File: config.mk
export PLATFORM = asap7
export DESIGN_NAME = prog_loader
export DESIGN_NICKNAME = d
export VERILOG_FILES = /design/src/rtl/prog_loader.sv
export SDC_FILE = /design/constraint.sdc
export NUM_CORES = 1
export LEC_CHECK = 0
export BUFFER_PORTS_ARGS = -buffer_cell BUFx2_ASAP7_75t_R
export CAP_MARGIN = 5
export CORE_MARGIN = 3
export CORE_UTILIZATION = 59
export CORNER = BC
export CTS_CLUSTER_DIAMETER = 8
export CTS_CLUSTER_SIZE = 24
export DETAILED_ROUTE_END_ITERATION = 10
export GPL_ROUTABILITY_DRIVEN = 0
export GPL_TIMING_DRIVEN = 0
export MAX_ROUTING_LAYER = M5
export PLACE_DENSITY_LB_ADDON = 0.15
export SETUP_SLACK_MARGIN = 20.0
export SYNTH_ARGS = -nofsm -noshare
export SYNTH_HDL_FRONTEND = slang
export SYNTH_SLANG_ARGS = --single-unit
File: constraint.sdc
# times in ps, capacitances in fF
create_clock -name clk -period 275 [get_ports clk]
set_clock_uncertainty 15 [all_clocks]
set_input_delay 82.5 -clock clk [delete_from_list [all_inputs] [get_ports clk]]
set_output_delay 82.5 -clock clk [all_outputs]
set_load 5 [all_outputs]
File: src/rtl/prog_loader.sv
// Byte-stream program loader: receives a framed image, writes it into instruction
// memory and releases the core once the XOR checksum matches.
module prog_loader #(
  parameter int ADDR_W  = 8,
  parameter int TIMEOUT = 1000
) (
  input  logic              clk,
  input  logic              rst,
  input  logic              rx_valid,
  input  logic [7:0]        rx_byte,
  output logic              rx_ready,
  input  logic              load_req,
  output logic              im_wren,
  output logic [ADDR_W-1:0] im_addr,
  output logic [31:0]       im_data,
  output logic              core_hold,
  output logic              core_enable,
  output logic              done,
  output logic              err
);

  // Word count must hold 2^ADDR_W as well as any raw 8-bit header value.
  localparam int IW = ADDR_W + 1;
  localparam int NW = (IW > 9) ? IW : 9;
  localparam int TW = (TIMEOUT > 1) ? $clog2(TIMEOUT) : 1;
  localparam logic [TW-1:0] TMR_LOAD = TW'(TIMEOUT - 1);

  typedef enum logic [2:0] {
    WAIT_HDR, DATA, WRITE, CSUM, RUN, ERROR
  } state_t;

  state_t            state_q, state_d;
  logic [NW-1:0]     n_q, n_d;
  logic [IW-1:0]     idx_q, idx_d;
  logic [1:0]        bidx_q, bidx_d;
  logic [7:0]        acc_q, acc_d;
  logic [31:0]       asm_q, asm_d;
  logic [TW-1:0]     tmr_q, tmr_d;
  logic [ADDR_W-1:0] addr_q, addr_d;
  logic [31:0]       data_q, data_d;
  logic              rdy_q, wren_q, run_q, err_q;
  logic              xfer;

  assign xfer = rx_valid & rx_ready;

  always_comb begin
    state_d = state_q;
    n_d     = n_q;
    idx_d   = idx_q;
    bidx_d  = bidx_q;
    acc_d   = acc_q;
    asm_d   = asm_q;
    tmr_d   = tmr_q;
    addr_d  = addr_q;
    data_d  = data_q;
    case (state_q)
      WAIT_HDR: begin
        if (xfer) begin
          n_d     = (rx_byte == 8'd0) ? (NW'(1) << ADDR_W) : NW'(rx_byte);
          acc_d   = rx_byte;
          idx_d   = '0;
          bidx_d  = '0;
          tmr_d   = TMR_LOAD;
          state_d = DATA;
        end
      end
      DATA: begin
        if (xfer) begin
          asm_d  = {asm_q[23:0], rx_byte};
          acc_d  = acc_q ^ rx_byte;
          tmr_d  = TMR_LOAD;
          bidx_d = bidx_q + 2'd1;
          if (bidx_q == 2'd3) begin
            addr_d  = idx_q[ADDR_W-1:0];
            data_d  = {asm_q[23:0], rx_byte};
            state_d = WRITE;
          end
        end else if (tmr_q == '0) begin
          state_d = ERROR;
        end else begin
          tmr_d = tmr_q - TW'(1);
        end
      end
      WRITE: begin
        idx_d   = idx_q + IW'(1);
        state_d = (NW'(idx_q) + NW'(1) == n_q) ? CSUM : DATA;
      end
      CSUM: begin
        if (xfer) begin
          state_d = (rx_byte == acc_q) ? RUN : ERROR;
        end else if (tmr_q == '0) begin
          state_d = ERROR;
        end else begin
          tmr_d = tmr_q - TW'(1);
        end
      end
      RUN, ERROR: begin
        if (load_req) begin
          idx_d   = '0;
          bidx_d  = '0;
          tmr_d   = '0;
          state_d = WAIT_HDR;
        end
      end
      default: state_d = ERROR;
    endcase
  end

  always_ff @(posedge clk) begin
    if (rst) begin
      state_q <= WAIT_HDR;
      n_q     <= '0;
      idx_q   <= '0;
      bidx_q  <= '0;
      acc_q   <= '0;
      asm_q   <= '0;
      tmr_q   <= '0;
      addr_q  <= '0;
      data_q  <= '0;
      rdy_q   <= 1'b1;
      wren_q  <= 1'b0;
      run_q   <= 1'b0;
      err_q   <= 1'b0;
    end else begin
      state_q <= state_d;
      n_q     <= n_d;
      idx_q   <= idx_d;
      bidx_q  <= bidx_d;
      acc_q   <= acc_d;
      asm_q   <= asm_d;
      tmr_q   <= tmr_d;
      addr_q  <= addr_d;
      data_q  <= data_d;
      rdy_q   <= (state_d == WAIT_HDR) || (state_d == DATA) || (state_d == CSUM);
      wren_q  <= (state_d == WRITE);
      run_q   <= (state_d == RUN);
      err_q   <= (state_d == ERROR);
    end
  end

  // rdy_q already reflects WAIT_HDR during reset; gating keeps the stream stalled until release.
  assign rx_ready    = rdy_q & ~rst;
  assign im_wren     = wren_q;
  assign im_addr     = addr_q;
  assign im_data     = data_q;
  assign core_hold   = ~run_q;
  assign core_enable = run_q;
  assign done        = run_q;
  assign err         = err_q;

endmodule

==> out/summary.log <==
INFO  drt            antenna_violating_nets_post_route=0
INFO  sta            fin_tns_setup=0ps
INFO  critical_path  critical_path.endpoint_type=register
INFO  flow_run       drv.max_cap_violation_count=0
INFO  synth          synth_nets=608
INFO  drt            drt_via_density=7.044
INFO  power_and_ir_drop psw=0.3166mW
INFO  die            dieWidth=17.38um
INFO  synth          syn-cell-area=76.47um^2
INFO  die            floorplan.initialDensity=60.92%
INFO  grt            global_route.usage.m3=12.50%
INFO  drt            routed-via-count=5290
INFO  critical_path  timing.setup.critical_path_class=register to register
INFO  hold_path      holdCritStartpoint=n_q[8]
INFO  layout         multiInputGateArea=38.11um^2
INFO  synth          async_reset_ff_share=0%
INFO  sta            worst_max_slew_pin_slew=63.04ps
INFO  die            row_count=41
INFO  critical_path  cp-start-kind=register
INFO  synth          ys_seq_elements=109
INFO  drt            route.m3.wl=763um
INFO  layout         antenna_cells_inserted=0
INFO  synth          warnings_synthesis=1
INFO  power_and_ir_drop clk_network_pwr_share=29.9%
INFO  power_and_ir_drop leakagePower=58.75nW
INFO  power_and_ir_drop power.ir.vdd_worst=4892uV
INFO  grt            grt_remaining_overflow=0
INFO  grt            highest_utilization_routing_layer_at_the_global_route_stage=M2
INFO  grt            globalRoutem2Util=13.77%
INFO  run_status     outcome=finished, final reports clean
INFO  grt            grt_first_pass_wirelength=2.488mm
INFO  power_and_ir_drop p_int=0.8570mW
INFO  grt            global_route.usage.m4=2.408%
INFO  grt            grtUsageTotal=8.230%
INFO  layout         fin_nets=677
INFO  critical_path  reg2reg_depth=7
INFO  sta            timing.final.crit_share=89.98%
INFO  critical_path  worstPathMaxFanout=10
INFO  critical_path  regToRegStartpoint=state_q[0]
INFO  critical_path  r2r_slack=28ps
INFO  sta            hold_viol_final=0
INFO  hold_path      worst_hold_path.endpoint=n_q[8]
INFO  clocking       cts_buffer_depth=2
INFO  clocking       tritoncts=built
INFO  power_and_ir_drop comb_power_share=15.3%
INFO  sta            report.final.setup_viol=0
INFO  clocking       library_cell_used_as_clock_root_buffer=BUFx4
INFO  die            top_ports=58
INFO  sta            rsz0062_at_grt=no
INFO  synth          synth.lib_cells_used.distinct=33
INFO  clocking       tritoncts.num_buffers=9
INFO  clocking       ctsHoldBuffers=0
INFO  layout         final_layout_size_suffix_gt1_share=40.51%
INFO  power_and_ir_drop total_power=1.174mW
INFO  layout         layout_common_cells=DFFHQNx1, BUFx2, NAND2x1
INFO  layout         mostFrequentLayoutCell=DFFHQNx1
INFO  hold_path      min_path_type=register to register
INFO  die            floorplan.die_area=302.2um^2
INFO  synth          synth_cells=596
INFO  sta            maxSlewHeadroom=80.30%
INFO  placed_design  port-buffer-count=57
INFO  critical_path  r2r_end=im_addr[3]
INFO  clocking       numClockSinks=109
INFO  sta            achievable-frequency=4041MHz
INFO  drt            route.detailed.drc=0
INFO  drt            post_drt_wl_per_cell=2.092um
INFO  synth          synth_ff_type=DFFHQNx1
INFO  drt            wl_m4=150um
INFO  drt            detailedRoute.firstIterationViolations=123
INFO  drt            number_of_iterations_in_the_first_detailed_routing_pass=4
INFO  synth          synth.yosys.seq_area_share=41.56%
INFO  sta            fin_crit=247.5ps
INFO  die            chipHeight=17.38um
INFO  layout         syn2layout_area_growth=11.42%
INFO  sta            drv_slew=0
INFO  grt            grt_max_degree=18
INFO  power_and_ir_drop power.density_cell_area=13770nW/um^2
INFO  power_and_ir_drop power_switching_share=26.97%
INFO  hold_path      hold-path-cell-count=1
INFO  drt            drt-m2-wl=610um
INFO  placed_design  dp_hpwl=1.198mm
INFO  layout         sequential_cell_area=31.78um^2
INFO  critical_path  cp-startpoint=state_q[0]
INFO  clocking       worstSkewPairLatency=51ps
INFO  clocking       worst_setup_hold_path_clk_slew=23ps
INFO  drt            detail_route.wirelength=1.571mm
INFO  die            design.core.area=125.5um^2
INFO  clocking       cts_max_level=3
INFO  critical_path  critical_path_arrival=275ps
INFO  grt            first_global_vias=4970
INFO  critical_path  cp.required=303ps
INFO  synth          synth.avg_cell_area=0.1283um^2
INFO  layout         n_fill_cell=669
INFO  power_and_ir_drop seq_power_share=54.8%
[Yosys cell counts (2+ instances only)]
cell type | count | area share [%]
BUFx3 | 5 | 0.57
OR2x2 | 16 | 1.8
XNOR2x2 | 7 | 1.5
OR4x1 | 6 | 0.80
BUFx6f | 2 | 0.38
OAI21x1 | 9 | 1.4
OA211x2 | 74 | 11
BUFx2 | 29 | 2.8
INVx1 | 81 | 4.6
NAND2x1 | 83 | 9.5
NOR2x1 | 13 | 1.5
DFFHQNx1 | 109 | 42
OR5x1 | 4 | 0.61
AND4x1 | 5 | 0.67
XOR2x2 | 15 | 3.1
OR3x1 | 13 | 1.5
AOI21x1 | 14 | 2.1
AO22x1 | 4 | 0.69
OA21x2 | 17 | 2.3
AND2x2 | 26 | 3.0
AO21x1 | 30 | 3.4
AO32x1 | 5 | 0.76
OA31x2 | 2 | 0.57
AND3x1 | 18 | 2.1
[area by class of cell]
cell class              instances  area share (%)
inverters                      82           4.244
repair buffers                 58           4.979
multi-input cells             368           44.73
flip-flops and latches        109           37.30
well taps                      82           2.806
clock inverters                 3          0.6160
clock buffers                  12           1.762
plain buffers                  37           3.559
[sequential cells by signal (all words and copies together) (netlist names)]
| name | cells |
|---|---|
| im_data | 32 |
| idx_q | 9 |
| rdy_q | 1 |
| n_q | 9 |
| state_q | 3 |
| bidx_q | 2 |
| im_wren | 1 |
| err | 1 |
| im_addr | 8 |
| asm_q | 24 |
| core_enable | 1 |
| tmr_q | 10 |
| acc_q | 8 |
[kinds of logic (layout without fill, tap and decap cells)]
logic type	Yosys count	count (layout)	share of synthesized area, %
xor+xnor	22	22	4.614
compound gates	157	157	22.94
simple gates	189	189	22.29
buf+inv	119	192	8.599
flops	109	109	41.56
[per-layer routing]
layer	up-vias	part of all wire, %
M1	2128	-
M2	2837	39
M3	279	49
M4	46	9.5
M5	0	2.9
M6	0	0
M7	-	0
[stage by stage]
step	worst slack, ps	instances	hold WS, ps	utilization, %	cell area [um^2]
finish	27.54	751	34.24	67.87	85.21
global route	22.04	751	36.73	67.87	85.21
CTS	27.47	750	34.00	67.80	85.12
detailed placement	-26.33	735	33.38	66.19	83.09
global placement	-24.84	735	32.66	66.19	83.09
floorplan	7.673	596	30.57	-	76.55
[worst max path at each step]
stage             endpoint
2_1_floorplan   im_addr[4]
3_3_place_gp    im_addr[4]
3_5_place_dp   im_data[31]
4_1_cts         im_addr[3]
5_1_grt         im_addr[3]
6_report        im_addr[3]
[repair_timing]
item / 4_1_cts / 5_1_grt
gates resized for setup: 0 / 0
setup endpoints to repair: 0 / 1
setup buffers: 0 / 1
[critical path: stages (launching register included)]
cell	delay (ps)
DFFHQNx1	49
INVx1	21
AND2x2	30
NAND2x2	17
OR3x2	36
INVx3	16
BUFx2	26
OA211x2	23
[power by group through the flow]
stage / registers, mW / logic [mW] / clock network, mW
2_1_floorplan: 0.665 / 0.152 / 0
3_3_place_gp: 0.668 / 0.175 / 0
3_5_place_dp: 0.668 / 0.177 / 0
4_1_cts: 0.643 / 0.178 / 0.354
5_1_grt: 0.645 / 0.186 / 0.371
6_report: 0.643 / 0.179 / 0.351
No activity file was read; power rests on OpenSTA's default activity.
